===== src/rtl/ns_arb_pkg.sv =====
// ns_arb_pkg
//   Shared types and helpers for the ns_rr_arb_mux arbiter.
//   arb_mode_e : arbitration policy (round-robin or fixed priority, ch0 highest)
//   rr_pick    : one-hot grant of the first set valid bit at or above ptr,
//                wrapping n-1 -> 0; all-zero when nothing is valid
package ns_arb_pkg;

   typedef enum logic {
      ARB_RR    = 1'b0,
      ARB_FIXED = 1'b1
   } arb_mode_e;

   // rr_pick works on a fixed-width vector so one function serves every
   // channel count up to MAX_CH; callers zero-extend and slice.
   localparam int MAX_CH   = 32;
   localparam int MAX_CH_W = 5;

   function automatic logic [MAX_CH-1:0] rr_pick(
      input logic [MAX_CH-1:0] valid,
      input int                ptr,
      input int                n
   );
      logic [MAX_CH-1:0] grant;
      logic              found;
      int                idx;
      grant = '0;
      found = 1'b0;
      for (int i = 0; i < MAX_CH; i++) begin
         if (i < n) begin
            // ptr < n always holds, so a single subtraction performs the wrap
            idx = ptr + i;
            if (idx >= n) idx = idx - n;
            if (!found && valid[idx[MAX_CH_W-1:0]]) begin
               grant[idx[MAX_CH_W-1:0]] = 1'b1;
               found                    = 1'b1;
            end
         end
      end
      return grant;
   endfunction

endpackage


===== src/rtl/ns_mux1h.sv =====
// ns_mux1h
//   Combinational one-hot multiplexer (AND-OR). An all-zero select yields zero.
//   i_sel  [SEL_WIDTH]             one-hot select
//   i_data [SEL_WIDTH*DATA_WIDTH]  input i in bits [i*DATA_WIDTH +: DATA_WIDTH]
//   o_data [DATA_WIDTH]            selected payload
module ns_mux1h #(
   parameter int DATA_WIDTH = 32,
   parameter int SEL_WIDTH  = 4
) (
   input  logic [SEL_WIDTH-1:0]            i_sel,
   input  logic [SEL_WIDTH*DATA_WIDTH-1:0] i_data,
   output logic [DATA_WIDTH-1:0]           o_data
);

   always_comb begin
      o_data = '0;
      for (int i = 0; i < SEL_WIDTH; i++) begin
         o_data = o_data | (i_data[i*DATA_WIDTH +: DATA_WIDTH] & {DATA_WIDTH{i_sel[i]}});
      end
   end

endmodule


===== src/rtl/ns_rr_arb_mux.sv =====
// ns_rr_arb_mux
//   N-channel valid/ready arbiter feeding one registered output stage.
//   The winner is chosen by round-robin (search starts at rr_ptr) or fixed
//   priority (search starts at ch0); its payload is registered with its index.
//   clk        clock, rising edge
//   rst_n      synchronous reset, active low
//   in_valid   per-channel request             [N_CH]
//   in_data    packed channel payloads         [N_CH*DATA_WIDTH]
//   in_ready   per-channel accept, one-hot0    [N_CH]
//   out_valid  registered payload valid
//   out_data   registered payload              [DATA_WIDTH]
//   out_ch     source channel of out_data      [CH_W]
//   out_ready  downstream accept
//   N_CH must not exceed ns_arb_pkg::MAX_CH.
module ns_rr_arb_mux
   import ns_arb_pkg::*;
#(
   parameter int        DATA_WIDTH = 32,
   parameter int        N_CH       = 4,
   parameter arb_mode_e ARB_MODE   = ARB_RR,
   localparam int       CH_W       = (N_CH > 1) ? $clog2(N_CH) : 1
) (
   input  logic                       clk,
   input  logic                       rst_n,
   input  logic [N_CH-1:0]            in_valid,
   input  logic [N_CH*DATA_WIDTH-1:0] in_data,
   output logic [N_CH-1:0]            in_ready,
   output logic                       out_valid,
   output logic [DATA_WIDTH-1:0]      out_data,
   output logic [CH_W-1:0]            out_ch,
   input  logic                       out_ready
);

   logic                  r_out_valid;
   logic [DATA_WIDTH-1:0] r_out_data;
   logic [CH_W-1:0]       r_out_ch;
   logic [CH_W-1:0]       r_rr_ptr;

   logic                  w_load_en;
   logic                  w_xfer;
   logic [CH_W-1:0]       w_ptr;
   logic [MAX_CH-1:0]     w_valid_ext;
   logic [MAX_CH-1:0]     w_pick;
   logic                  w_unused_hi;
   logic [N_CH-1:0]       w_grant;
   logic [CH_W-1:0]       w_grant_idx;
   logic [CH_W-1:0]       w_ptr_next;
   logic [DATA_WIDTH-1:0] w_mux_data;

   // the output register can take new data when empty or being popped
   assign w_load_en = !r_out_valid || out_ready;
   assign w_ptr     = (ARB_MODE == ARB_FIXED) ? '0 : r_rr_ptr;

   always_comb begin
      w_valid_ext             = '0;
      w_valid_ext[N_CH-1:0]   = in_valid;
   end

   assign w_pick = rr_pick(w_valid_ext, int'(w_ptr), N_CH);

   // bits above N_CH are always zero; folded here only so they are consumed
   always_comb begin
      w_unused_hi = 1'b0;
      for (int i = N_CH; i < MAX_CH; i++) begin
         w_unused_hi = w_unused_hi | w_pick[i];
      end
   end

   assign w_grant = w_pick[N_CH-1:0];

   always_comb begin
      w_grant_idx = '0;
      for (int i = 0; i < N_CH; i++) begin
         if (w_grant[i]) w_grant_idx = CH_W'(i);
      end
   end

   assign w_ptr_next = (w_grant_idx == CH_W'(N_CH-1)) ? '0 : w_grant_idx + CH_W'(1);

   // a non-zero grant exists exactly when some channel is valid
   assign w_xfer   = w_load_en && (|in_valid);
   assign in_ready = rst_n ? (w_grant & {N_CH{w_load_en}}) : '0;

   ns_mux1h #(
      .DATA_WIDTH (DATA_WIDTH),
      .SEL_WIDTH  (N_CH)
   ) u_data_mux (
      .i_sel  (w_grant),
      .i_data (in_data),
      .o_data (w_mux_data)
   );

   always_ff @(posedge clk) begin
      if (!rst_n) begin
         r_out_valid <= 1'b0;
         r_out_data  <= '0;
         r_out_ch    <= '0;
         r_rr_ptr    <= '0;
      end else if (w_load_en) begin
         if (w_xfer) begin
            r_out_valid <= 1'b1;
            r_out_data  <= w_mux_data;
            r_out_ch    <= w_grant_idx;
            if (ARB_MODE == ARB_RR) r_rr_ptr <= w_ptr_next;
         end else begin
            // drain: payload and index keep their last values
            r_out_valid <= 1'b0;
         end
      end
   end

   assign out_valid = r_out_valid;
   assign out_data  = r_out_data;
   assign out_ch    = r_out_ch;

endmodule


===== config.mk =====
export PLATFORM = asap7
export DESIGN_NAME = ns_rr_arb_mux
export DESIGN_NICKNAME = d
export VERILOG_FILES = /design/src/rtl/ns_arb_pkg.sv /design/src/rtl/ns_mux1h.sv /design/src/rtl/ns_rr_arb_mux.sv
export SDC_FILE = /design/constraint.sdc
export NUM_CORES = 1
export LEC_CHECK = 0
export ABC_AREA = 0
export BUFFER_PORTS_ARGS = -buffer_cell BUFx4_ASAP7_75t_R
export CAP_MARGIN = 10
export CORE_ASPECT_RATIO = 0.7
export CORE_MARGIN = 0.75
export CORE_UTILIZATION = 44
export CORNER = TC
export CTS_CLUSTER_SIZE = 30
export DETAILED_ROUTE_END_ITERATION = 12
export PLACE_DENSITY = 0.86
export SYNTH_ARGS = -nofsm -noshare
export SYNTH_HDL_FRONTEND = slang
export SYNTH_SLANG_ARGS = --single-unit

===== constraint.sdc =====
# times in ps, capacitances in fF
create_clock -name clk -period 330 [get_ports clk]
set_input_delay 33 -clock clk [delete_from_list [all_inputs] [get_ports clk]]
set_output_delay 33 -clock clk [all_outputs]
set_load 1 [all_outputs]

; Word level (Yosys, flattened, before mapping)
; Index checks and enable logic that the tools add are counted.
[op_classes]
bitwise = 11
reduce_logical = 15
n_lt_le_gt_ge = 12
n_mux = 33
n_addsub = 8
n_eq_ne = 1
[op_table]
columns = op, count
row1 = AND 32 bit, 4
row2 = OR 32 bit, 3
row3 = "less-than comparator 5 x 6 -> 1 bit, second input constant", 4
row4 = binary-select mux 1 bit (select 5 bit), 4
row5 = demux 1 bit (select 5 bit), 4
row6 = "greater-or-equal comparator 5 x 1 -> 1 bit, second input constant", 4
row7 = 2-to-1 mux 4 bit, 5
row8 = 2-to-1 mux 5 bit, 4
row9 = 2-to-1 mux 1 bit, 13
row10 = OR 4 bit, 3
row11 = "subtractor 3 x 3 -> 4 bit, second input constant", 3
row12 = "greater-or-equal comparator 3 bit, second input constant", 3
row13 = logical AND 1 bit, 8
row14 = "adder 2 x 2 -> 3 bit, second input constant", 2
row15 = 2-to-1 mux 2 bit, 3
row16 = AND 4 bit, 1
row17 = zero test 1 bit, 4
row18 = OR reduction 4 bit, 1
row19 = "subtractor 2 x 3 -> 4 bit, second input constant", 1
row20 = "adder 2 x 1 -> 3 bit, second input constant", 1
row21 = "greater-or-equal comparator 2 x 3 -> 1 bit, second input constant", 1
row22 = "adder 2 x 1 -> 2 bit, second input constant", 1
row23 = "equality test 2 bit, second input constant", 1
row24 = AND reduction 2 bit, 1
row25 = logical OR 1 bit, 1
[totals]
register_bits = 37
inputBits = 135
out_inout_bits = 39
word_cells = 84

; Depth between registers and ports, before layout
; Gate-level depths: netlist of run 1.
[logic_depth]
word_depth = 19
mapped_depth = 8
ltp_nobuf = 5

; By module
; Synthesis of run 1 repeated with hierarchy kept, for this count alone.
[hier_totals]
hier_cells = 268
area_unflattened_um2 = 34.001
[by_module_without_submodules]
columns = module, instances, area_each_um2, seq_area_each_um2, cells_each
row1 = ns_rr_arb_mux, 1, 24.144, 10.789, 192
row2 = ns_mux1h, 1, 9.856, 0.000, 76

; Least setup slack after synthesis of run 1
; OpenSTA, ideal clock, no wires.
[synth_timing]
path_kind = register -> register
start = register r_rr_ptr[0]
end = register r_out_data[21], in the netlist out_data[21]
setup_time_ps = 5.7
t_arrival_ps = 239.7
path_stages_with_launch = 8
n_path_buf = 2
slack_ps = 84.7
required_time_ps = 324.3
synth_period_minus_slack_ps = 245.3
path_cell_list = DFFHQNx1 > INVx1 > AO21x1 > AO32x1 > BUFx6f > BUFx6f > AO222x2 > OA21x2
[synth_between]
elab_chain_cells = 18
word_cells_on_any_way = 66
classes_between = 7 x add/sub / 12 x order compare / 27 x mux / 10 x bitwise / 10 x reduce/logical
[synth_rtl]
columns = item, line_no
row1 = "start, declared", ns_rr_arb_mux.sv:37  ; logic [CH_W-1:0] r_rr_ptr;
row2 = "start signal, assigned", ns_rr_arb_mux.sv:104  ; if (ARB_MODE == ARB_RR) r_rr_ptr <= w_ptr_next;
row3 = branches (longest 13 deep; another with less-than comparator 5 x 6 -> 1 bit), --
row4 = 2-to-1 mux 4 bit (*), ns_arb_pkg.sv:33  ; if (!found && valid[idx[MAX_CH_W-1:0]]) begin
row5 = AND 32 bit, ns_mux1h.sv:18  ; o_data = o_data | (i_data[i*DATA_WIDTH +: DATA_WIDTH] & {DATA_WIDTH{i_sel[i]}});
row6 = OR 32 bit (2 in series), ns_mux1h.sv:18
row7 = OR 32 bit (*), ns_mux1h.sv:18
row8 = "end signal, assigned", ns_rr_arb_mux.sv:102  ; r_out_data <= w_mux_data;
row9 = "end, declared", ns_rr_arb_mux.sv:35  ; logic [DATA_WIDTH-1:0] r_out_data;
; Every way passes the cells marked *. The select of a mux whose other input is x is not followed.
; A chain may end at the register's enable or synchronous reset.

; Final worst setup path of run 1
[layout_timing]
start = register r_rr_ptr[1]
end = output port in_ready[3]
[layout_between]
elab_chain_cells = 16
word_cells_on_any_way = 61
classes_between = 7 x add/sub / 12 x order compare / 28 x mux / 4 x bitwise / 10 x reduce/logical
[layout_rtl]
columns = item, line_no
row1 = branches (longest 13 deep; another with less-than comparator 5 x 6 -> 1 bit), --
row2 = 2-to-1 mux 4 bit (*), ns_arb_pkg.sv:33
row3 = AND 4 bit (*), ns_rr_arb_mux.sv:82  ; assign in_ready = rst_n ? (w_grant & {N_CH{w_load_en}}) : '0;
row4 = 2-to-1 mux 4 bit (*), ns_rr_arb_mux.sv:82
row5 = "end, declared", ns_rr_arb_mux.sv:27  ; output logic [N_CH-1:0] in_ready,
; Marked as above.

==> flow_summary_export.csv, run 1 <==
group,metric,value,unit
route,ant_nets,0,
global_routing,grt_pass1_vias,3267,
cts,holdBufCountCts,0,
die,die_area,105,µm²
run_status,violations,"setup timing",
run_status,status,"complete, but fails checks",
global_routing,overflow,0,
sta,maxSlewViolCount,0,
die,rows,26,
global_routing,grt.total_usage,11.8,%
layout,utilization,70.7,%
sta,finClkSkew,3.47,ps
die,die_width,11.9,µm
placed_design,pre_cts_ws,45.7,ps
placed_design,io_buffer_count,173,
die,initial_core_util,45.9,%
critical_path,required,297,ps
layout,area_delta_synth_final,54.2,%
critical_path,arrival,298,ps
cts,path_clk_slew,31,ps
route,drt_wl_total,1.04,mm
cts,clock-sinks,37,
route,viasPerCell,7.14,
sta,worst_pin_slew,137,ps
cts,cts_root_buf,"BUFx2",
critical_path,rrSetupSlack,60,ps
pwr,power,0.000415,W
layout,fillerInstances,389,
global_routing,grt_first_pass_wirelength,1.56,mm
route,vias,3426,
route,wl_per_cell,2.16,µm
critical_path,crit_slowest_cell,"OA211x2",
critical_path,critical_path_class,"reg -> out",
sta,grt_setup_unrepaired,"true",
placed_design,routabilityCongestion,0.578,
critical_path,critPathMaxStageDelay,82,ps
worst_hold_path,hold_path_class,"in -> reg",
route,drt-pass1-iter-count,3,
sta,fin_ws,-0.958,ps
sta,setup_viol,1,
sta,fmax,3020,MHz
cts,cts_buffer_depth,2,
run,cap_viol_max_count,0,
critical_path,cp_max_fo,35,
sta,min_period,331,ps
logic_synthesis,netlist_area,33.6,µm²
route,drt_iter0_markers,84,
layout,layout_common_cells,"BUFx4, OA21x2, INVx1",
logic_synthesis,yosysSeqAreaShare,32.1,%
die,fp.coreArea,73.2,µm²
layout,nets,563,
critical_path,crit_chain,"OAI21x1 -> OA211x2 -> AND2x2 -> BUFx4",
logic_synthesis,syn_inst,267,
layout,antenna_cells,0,
pwr,leakage,49.8,nW
sta,finalCritPeriodShare,100,%
layout,final_common_cell,"BUFx4",
layout,drive_above_1_share,71.0,%
sta,hold_violations,0,
route,drt_drc_violations_left,0,
critical_path,start_kind,"flip-flop",
global_routing,grt_max_degree,38,
critical_path,cp-end-kind,"output pin",
die,die_y,8.81,µm
logic_synthesis,avgSynthCellArea,0.126,µm²
cts,cts_buffers,5,
cts,clk_latency,51,ps
die,io_pins,174,
cts,htreeDepth,2,
pwr,p_per_area,8020,nW/µm²
placed_design,dpl.hpwl,752,µm
cts,cts_tree,"built",
placed_design,placed_cells,468,
sta,maxSlewHeadroom,57.3,%
layout,stdcell_count,480,
logic_synthesis,ys_ff_latch,37,
logic_synthesis,synth_nets,402,
logic_synthesis,synth_cell_type_count,21,
pwr,vdd_drop_max,3.07,mV
logic_synthesis,synth_warnings,1,
## through the flow
stage	hold WS (ps)	TNS (ps)	area [µm²]
after CTS	19.9	-3.20	51.3
after detailed placement	76.4	0	50.6
after global placement	76.0	0	50.6
final	21.2	-0.958	51.7
after floorplan	53.0	0	33.6
after global routing	17.2	-8.75	51.7
## cells by family after synthesis
| kind of cell | share of synthesized area [%] |
|---|---|
| AOI/OAI and AO/OA | 50.9 |
| buffers and inverters | 13.1 |
| DFF | 32.1 |
| and+or+nand+nor | 3.87 |
## layer usage
layer  track usage (%)  wire (µm)  vias to the layer above
M1                   -          -                     1311
M2                26.7        353                     1695
M3                20.1        410                      342
M4                7.35        208                       78
M5                4.20         63                        0
M6                   0          0                        0
M7                   0          0                        -
## synth_stat cells
library cell	count	share of area (%)
INVx2	1	0.17
DFFHQNx1	37	32
OAI22x1	1	0.43
BUFx4f	1	0.35
AO32x1	2	0.70
AND2x2	6	1.6
AOI21x1	3	1.0
OA211x2	4	1.4
NOR2x2	1	0.43
OR3x1	3	0.78
OR4x1	1	0.30
NAND2x1	1	0.26
BUFx6f	5	2.2
BUFx3	7	1.8
NOR2x1	2	0.52
AO222x2	32	17
BUFx2	16	3.5
AO21x1	33	8.6
INVx1	39	5.1
OA21x2	68	21
OAI21x1	4	1.4
## flip-flops by register name, summed over array words and instances, names as in the netlist
register	cells
out_data	32
out_ch	2
r_rr_ptr	2
out_valid	1
## layout make-up
class | instances | area (µm²) | share of cell area [%]
Inverter | 40 | 1.78 | 3.44
Multi-Input combinational cell | 162 | 18.5 | 35.8
Timing Repair Buffer | 182 | 18.5 | 35.8
Sequential cell | 37 | 10.8 | 20.9
Tap cell | 52 | 1.52 | 2.93
Clock buffer | 7 | 0.554 | 1.07
## worst max-delay path, delay by kind of cell (launching register included)
family                 cells  cell delay, ps
AOI/OAI and AO/OA          2              97
DFF                        1              80
buffers and inverters      1              26
and+or+nand+nor            1              42
## where the power goes
| group | total [W] | internal (W) | switching (W) | leakage, nW |
|---|---|---|---|---|
| combinational | 0.000191 | 0.000121 | 0.0000697 | 40.8 |
| clock | 0.0000653 | 0.0000240 | 0.0000413 | 0.546 |
| sequential | 0.000159 | 0.000153 | 0.00000584 | 8.46 |
## repair_timing
action,4_1_cts,5_1_grt
endpoints found under the setup margin,4,4
gates cloned,1,1
gates resized for setup,3,3
setup buffers,0,3
pin swaps,0,2
## worst paths after layout
kind                    start           end  depth (start not counted)
setup reg to reg  r_rr_ptr[1]  out_data[14]                          4
hold reg to reg     out_ch[0]     out_ch[0]                          2
hold / removal      out_ready     out_valid                          3
setup / recovery  r_rr_ptr[1]   in_ready[3]                          4
Power figures use the tool's default switching activity.
==> inputs of run 2 (changes only) <==
==> constraint.sdc (replaced) <==
# times in ps, capacitances in fF
create_clock -name clk -period 330 [get_ports clk]
set_input_delay 33 -clock clk [delete_from_list [all_inputs] [get_ports clk]]
set_output_delay 33 -clock clk [all_outputs]
set_load 0.5 [all_outputs]
==> run 2 against run 1 <==
- the flow now finishes without violations
- sequential power barely moved
- via count fell by 0.76%
- combinational power decreased by 2%
- critical endpoint unchanged
==> flow_summary_export.csv, run 2 (synthesized netlist as in run 1, its figures left out) <==
group,metric,value,unit
run_status,status,"complete, no violations",
critical_path,arrival,296,ps
placed_design,dpl.hpwl,749,µm
critical_path,cp-end-kind,"output pin",
placed_design,routabilityCongestion,0.577,
critical_path,crit_buf_inv,1,
critical_path,reg2reg_depth,4,
worst_hold_path,hold_path_depth,3,
global_routing,grt_pass1_vias,3319,
pwr,p_per_area,8000,nW/µm²
cts,htreeDepth,2,
layout,utilization,70.7,%
cts,clk_latency,52,ps
layout,area_delta_synth_final,54.1,%
sta,min_period,329,ps
run,cap_viol_max_count,0,
sta,hold_violations,0,
cts,path_clk_slew,35,ps
critical_path,crit_slowest_cell,"DFFHQNx2",
route,drt-pass1-iter-count,4,
pwr,leakage,49.6,nW
sta,finClkSkew,4.57,ps
die,die_area,105,µm²
cts,holdBufCountCts,0,
worst_hold_path,holdPathEnd,"out_valid",
cts,cts_buffers,5,
sta,grt_setup_unrepaired,"true",
critical_path,crit_chain,"OAI21x1 -> OA211x2 -> AND2x2 -> BUFx4",
global_routing,grt_first_pass_wirelength,1.54,mm
route,top_layer,"M5",
worst_hold_path,hold_start,"out_ready",
die,die_y,8.81,µm
worst_hold_path,hold_path_class,"in -> reg",
cts,cts_tree,"built",
route,drt_iter0_markers,82,
critical_path,required,297,ps
sta,maxSlewViolCount,0,
route,wl_m3,426,µm
pwr,vdd_drop_max,3.31,mV
critical_path,rrSetupSlack,51,ps
die,initial_core_util,45.9,%
cts,cts_buffer_depth,2,
sta,finalCritPeriodShare,99.6,%
cts,clock-sinks,37,
route,drt-m2-wl,384,µm
layout,final_cell_area,51.7,µm²
layout,drive_above_1_share,71.1,%
placed_design,dpl_cell_area,50.6,µm²
sta,holdWs,20.7,ps
cts,cts_root_buf,"BUFx2",
critical_path,critical_path_class,"reg -> out",
global_routing,overflow,0,
critical_path,rr_startpoint,"r_rr_ptr[1]",
sta,fin_setup_tns,0,ps
global_routing,grt_max_degree,38,
layout,fillerInstances,404,
critical_path,cp_max_fo,35,
global_routing,grt.total_usage,11.5,%
sta,maxSlewHeadroom,56.8,%
route,viasPerCell,7.07,
route,wl_m4,181,µm
critical_path,critPathMaxStageDelay,81,ps
sta,worst_pin_slew,138,ps
die,rows,26,
route,drt_drc_violations_left,0,
route,vias,3400,
placed_design,io_buffer_count,173,
sta,setup_viol,0,
sta,fmax,3040,MHz
die,fp.coreArea,73.2,µm²
die,io_pins,174,
critical_path,crit_family,"compound AO/OA/AOI/OAI gates",
critical_path,start_kind,"flip-flop",
die,die_width,11.9,µm
layout,final_common_cell,"BUFx4",
layout,antenna_cells,0,
layout,largest_reg_flops,32,
critical_path,r2r_end,"out_data[4]",
layout,nets,563,
layout,layout_common_cells,"BUFx4, OA21x2, INVx1",
route,ant_nets,0,
route,drt_wl_total,1.05,mm
route,wl_per_cell,2.17,µm
[run 2: final cells by class]
type	instances	area (µm²)	area share (%)
clock buffers	8	0.583	1.13
inverters	40	1.78	3.44
multi-input cells	162	18.5	35.7
flip-flops and latches	37	10.8	20.9
well taps	52	1.52	2.93
repair buffers	182	18.5	35.9
[run 2: worst max path at each step]
stage,start,to,slack (ps),cells past startpoint
after floorplan,r_rr_ptr[0],out_data[21],85,7
after global placement,r_rr_ptr[1],in_ready[3],51,4
after detailed placement,r_rr_ptr[1],in_ready[3],46,4
after CTS,r_rr_ptr[1],in_ready[1],-7,5
after global routing,r_rr_ptr[1],in_ready[3],-8,4
final,r_rr_ptr[1],in_ready[3],1,4
[run 2: routing by layer]
metal	track usage (%)	vias to the layer above
M1	-	1312
M2	26.1	1708
M3	20.3	307
M4	6.45	73
M5	3.84	0
M6	0	0
M7	0	-
[run 2: where the power goes]
part	switching (W)	internal, W	total [W]
sequential	0.00000558	0.000153	0.000159
combinational	0.0000666	0.000121	0.000187
clock	0.0000435	0.0000243	0.0000679
[run 2: timing repair]
| item | 4_1_cts | 5_1_grt |
|---|---|---|
| setup buffers | 2 | 1 |
| setup endpoints to repair | 4 | 4 |
| cloned | 0 | 2 |
| resized for setup | 2 | 3 |
| pin swaps | 0 | 1 |
[run 2: worst register-to-register path, stage delays in order, from the launching register on]
cell and delay, ps:
DFFHQNx2 81, OAI21x1 16, OA211x2 74, AO222x2 82
OA21x2 25
[run 2: per-stage QoR]
step | std cells | total power, W | worst slack (ps)
2_1_floorplan | 267 | 0.000274 | 84.7
3_3_place_gp | 468 | 0.000345 | 50.5
3_5_place_dp | 468 | 0.000347 | 46.3
4_1_cts | 478 | 0.000411 | -7.32
5_1_grt | 481 | 0.000426 | -8.47
6_report | 481 | 0.000414 | 1.17
==> inputs of run 3 (changes only) <==
--- a/config.mk
+++ b/config.mk
@@ -5,16 +5,17 @@
 export SDC_FILE = /design/constraint.sdc
 export NUM_CORES = 1
 export LEC_CHECK = 0
-export ABC_AREA = 0
+export ABC_AREA = 1
 export BUFFER_PORTS_ARGS = -buffer_cell BUFx4_ASAP7_75t_R
 export CAP_MARGIN = 10
 export CORE_ASPECT_RATIO = 0.7
 export CORE_MARGIN = 0.75
-export CORE_UTILIZATION = 44
+export CORE_UTILIZATION = 51
 export CORNER = TC
 export CTS_CLUSTER_SIZE = 30
 export DETAILED_ROUTE_END_ITERATION = 12
-export PLACE_DENSITY = 0.86
+export GPL_TIMING_DRIVEN = 0
+export PLACE_DENSITY = 0.87
 export SYNTH_ARGS = -nofsm -noshare
 export SYNTH_HDL_FRONTEND = slang
 export SYNTH_SLANG_ARGS = --single-unit
==> run 3 against run 2 <==
- the run now ends with setup timing unresolved
- power rose to 3.7 times the previous value
- clock-buffer cell count did not move
- non-clock buffer count rose by 61
- final area rose by 61%
- synthesized area rose by 65%
- clock skew rose by 0.053 ps
- first-iteration DRC count fell by 8.5%
- largest power group unchanged
- sequential share of layout area fell by 7.9 points
- utilization rose by 6.9 points
- register-to-register slack got worse by 95 ps
- worst setup slack got worse by 72 ps
==> flow_summary_export.csv, run 3 <==
group,metric,value,unit
sta,hold_violations,0,
pwr,leakage,81.1,nW
global_routing,grt_first_pass_wirelength,2.55,mm
sta,finClkSkew,4.62,ps
route,drt_drc_violations_left,0,
logic_synthesis,async_flop_share,0,%
placed_design,routabilityCongestion,0.596,
pwr,swShare,43.3,%
route,wl_m4,268,µm
die,die_y,10.2,µm
cts,path_clk_slew,26,ps
worst_hold_path,hold_path_depth,2,
critical_path,reg2reg_depth,15,
die,io_pins,174,
critical_path,required,297,ps
layout,multiInputGateArea,36.0,µm²
critical_path,cp_max_fo,5,
cts,cts_buffer_depth,2,
run_status,violations,"setup timing",
run,cap_viol_max_count,0,
critical_path,rrSetupSlack,-44,ps
pwr,pwr-share-comb,73.6,%
route,drt-pass1-iter-count,4,
critical_path,cp-end-kind,"output pin",
layout,utilization,77.6,%
layout,seq_area,10.8,µm²
logic_synthesis,synth_cell_type_count,23,
cts,cts_root_buf,"BUFx4",
pwr,power_frac_seq,17.8,%
global_routing,grt_max_degree,13,
cts,cts_buffers,5,
sta,finalCritPeriodShare,122,%
pwr,p_per_area,18500,nW/µm²
logic_synthesis,yosys.area.top_type_share,35.2,%
die,die_width,13.9,µm
logic_synthesis,ys_ff_latch,37,
pwr,internal_power,0.000873,W
logic_synthesis,synth.area.top_cells,"AOI21x1, DFFHQNx1, INVx1",
die,initial_core_util,51.5,%
global_routing,grt.total_usage,14.4,%
sta,setup_viol,40,
sta,fin_setup_tns,-1564,ps
route,wl_per_cell,2.12,µm
cts,htreeDepth,2,
global_routing,grt_pass1_vias,5251,
die,rows,32,
layout,largest_reg_flops,32,
worst_hold_path,hold_start,"rst_n",
layout,drive_above_1_share,38.8,%
die,fp.coreArea,107,µm²
placed_design,dpl.hpwl,1.29,mm
logic_synthesis,synthFlopType,"DFFHQNx1",
sta,holdWs,2.08,ps
pwr,power,0.00154,W
global_routing,overflow,0,
sta,maxSlewViolCount,0,
logic_synthesis,synth_nets,656,
logic_synthesis,netlist_area,55.3,µm²
logic_synthesis,avgSynthCellArea,0.106,µm²
route,viasPerCell,6.77,
pwr,net-switching-power,0.000667,W
cts,clk_latency,58,ps
pwr,vdd_drop_max,5.82,mV
sta,grt_setup_unrepaired,"true",
cts,clock-sinks,37,
route,drt_wl_total,1.70,mm
worst_hold_path,holdPathEnd,"out_valid",
route,vias,5439,
critical_path,start_kind,"flip-flop",
sta,fmax,2490,MHz
cts,cts_tree,"built",
layout,nets,873,
route,top_layer,"M5",
critical_path,r2r_end,"out_data[9]",
critical_path,critical_path_class,"reg -> out",
critical_path,arrival,368,ps
sta,fin_ws,-71.0,ps
route,drt_iter0_markers,75,
layout,fillerInstances,513,
route,ant_nets,0,
critical_path,rr_startpoint,"r_rr_ptr[0]",
logic_synthesis,synth_top_area_cell,"AOI21x1",
logic_synthesis,syn_inst,521,
logic_synthesis,ys_top_cells_by_count,"AOI21x1, INVx1, DFFHQNx1, NOR3x1, AO21x1",
layout,area_delta_synth_final,50.6,%
route,wl_m3,750,µm
route,drt-m2-wl,604,µm
layout,layout_common_cells,"BUFx4, AOI21x1, INVx1",
placed_design,io_buffer_count,173,
die,die_area,142,µm²
layout,antenna_cells,0,
sta,min_period,401,ps
layout,final_common_cell,"BUFx4",
logic_synthesis,synth_warnings,1,
sta,maxSlewHeadroom,82.9,%
worst_hold_path,hold_path_class,"in -> reg",
run_status,status,"complete, but fails checks",
logic_synthesis,synth.most_common_cell,"AOI21x1",
logic_synthesis,yosysSeqAreaShare,19.5,%
pwr,power_frac_clock,8.6,%
sta,worst_pin_slew,54.9,ps
run 3: worst max path at each step:
stage | slack, ps | start | end | depth (start not counted)
detailed placement | -46 | r_rr_ptr[0] | in_ready[2] | 11
global placement | -42 | r_rr_ptr[0] | in_ready[2] | 11
finish | -71 | r_rr_ptr[0] | in_ready[2] | 12
global route | -80 | r_rr_ptr[0] | in_ready[2] | 12
floorplan | -5 | r_rr_ptr[0] | out_data[17] | 12
CTS | -62 | r_rr_ptr[0] | in_ready[0] | 12
run 3: area by class of cell:
class | instances | share of cell area (%)
Buffer | 32 | 5.36
Inverter | 149 | 8.09
Clock buffer | 8 | 1.63
Tap cell | 64 | 2.24
Sequential cell | 37 | 13.0
Multi-Input combinational cell | 302 | 43.3
Timing Repair Buffer | 211 | 26.5
run 3: worst max-delay path, stage by stage, from the launching register on:
cell and delay [ps]:
DFFHQNx1 65, BUFx12 34, NAND2x2 12, INVx2 10, NOR2x1 11, NAND2x1 23, OAI21x1 30, BUFx3 28
NOR3x1 18, NOR2x2 18, BUFx6f 22, AOI21x1 13, BUFx4f 20
run 3: power by group through the flow:
stage	Sequential, W	Clock [W]	Combinational (W)
3_5_place_dp	0.000280	0	0.000916
2_1_floorplan	0.000275	0	0.000687
4_1_cts	0.000274	0.000131	0.00104
6_report	0.000274	0.000132	0.00113
5_1_grt	0.000277	0.000137	0.00118
3_3_place_gp	0.000279	0	0.000900
run 3: per-stage QoR:
step | area, µm² | std cells | worst slack [ps]
detailed placement | 75.1 | 758 | -46.3
global route | 83.3 | 803 | -80.3
global placement | 75.1 | 758 | -41.7
finish | 83.3 | 803 | -71.0
CTS | 81.4 | 792 | -61.6
floorplan | 55.6 | 521 | -4.97
run 3: logic make-up (layout without fill, tap and decap cells):
family / Yosys count / count (layout) / share of synthesized area, %
AND/OR/NAND/NOR: 90 / 90 / 20.3
XOR/XNOR: 1 / 1 / 0.316
flip-flops: 37 / 37 / 19.5
buffers and inverters: 182 / 400 / 17.2
AO/OA/AOI/OAI: 211 / 211 / 42.7
run 3: per-layer routing:
| metal | vias to the layer above | GRT usage [%] |
|---|---|---|
| M5 | 0 | 3.33 |
| M3 | 497 | 27.3 |
| M7 | - | 0 |
| M6 | 0 | 0 |
| M4 | 100 | 5.90 |
| M1 | 2065 | - |
| M2 | 2777 | 33.5 |
run 3: what timing repair did:
item / in CTS / in global routing
setup buffers: 24 / 10
endpoints found under the setup margin: 40 / 40
pin swaps: 23 / 13
gates cloned: 3 / 2
hold buffers: 0 / 0
gates resized for setup: 70 / 21
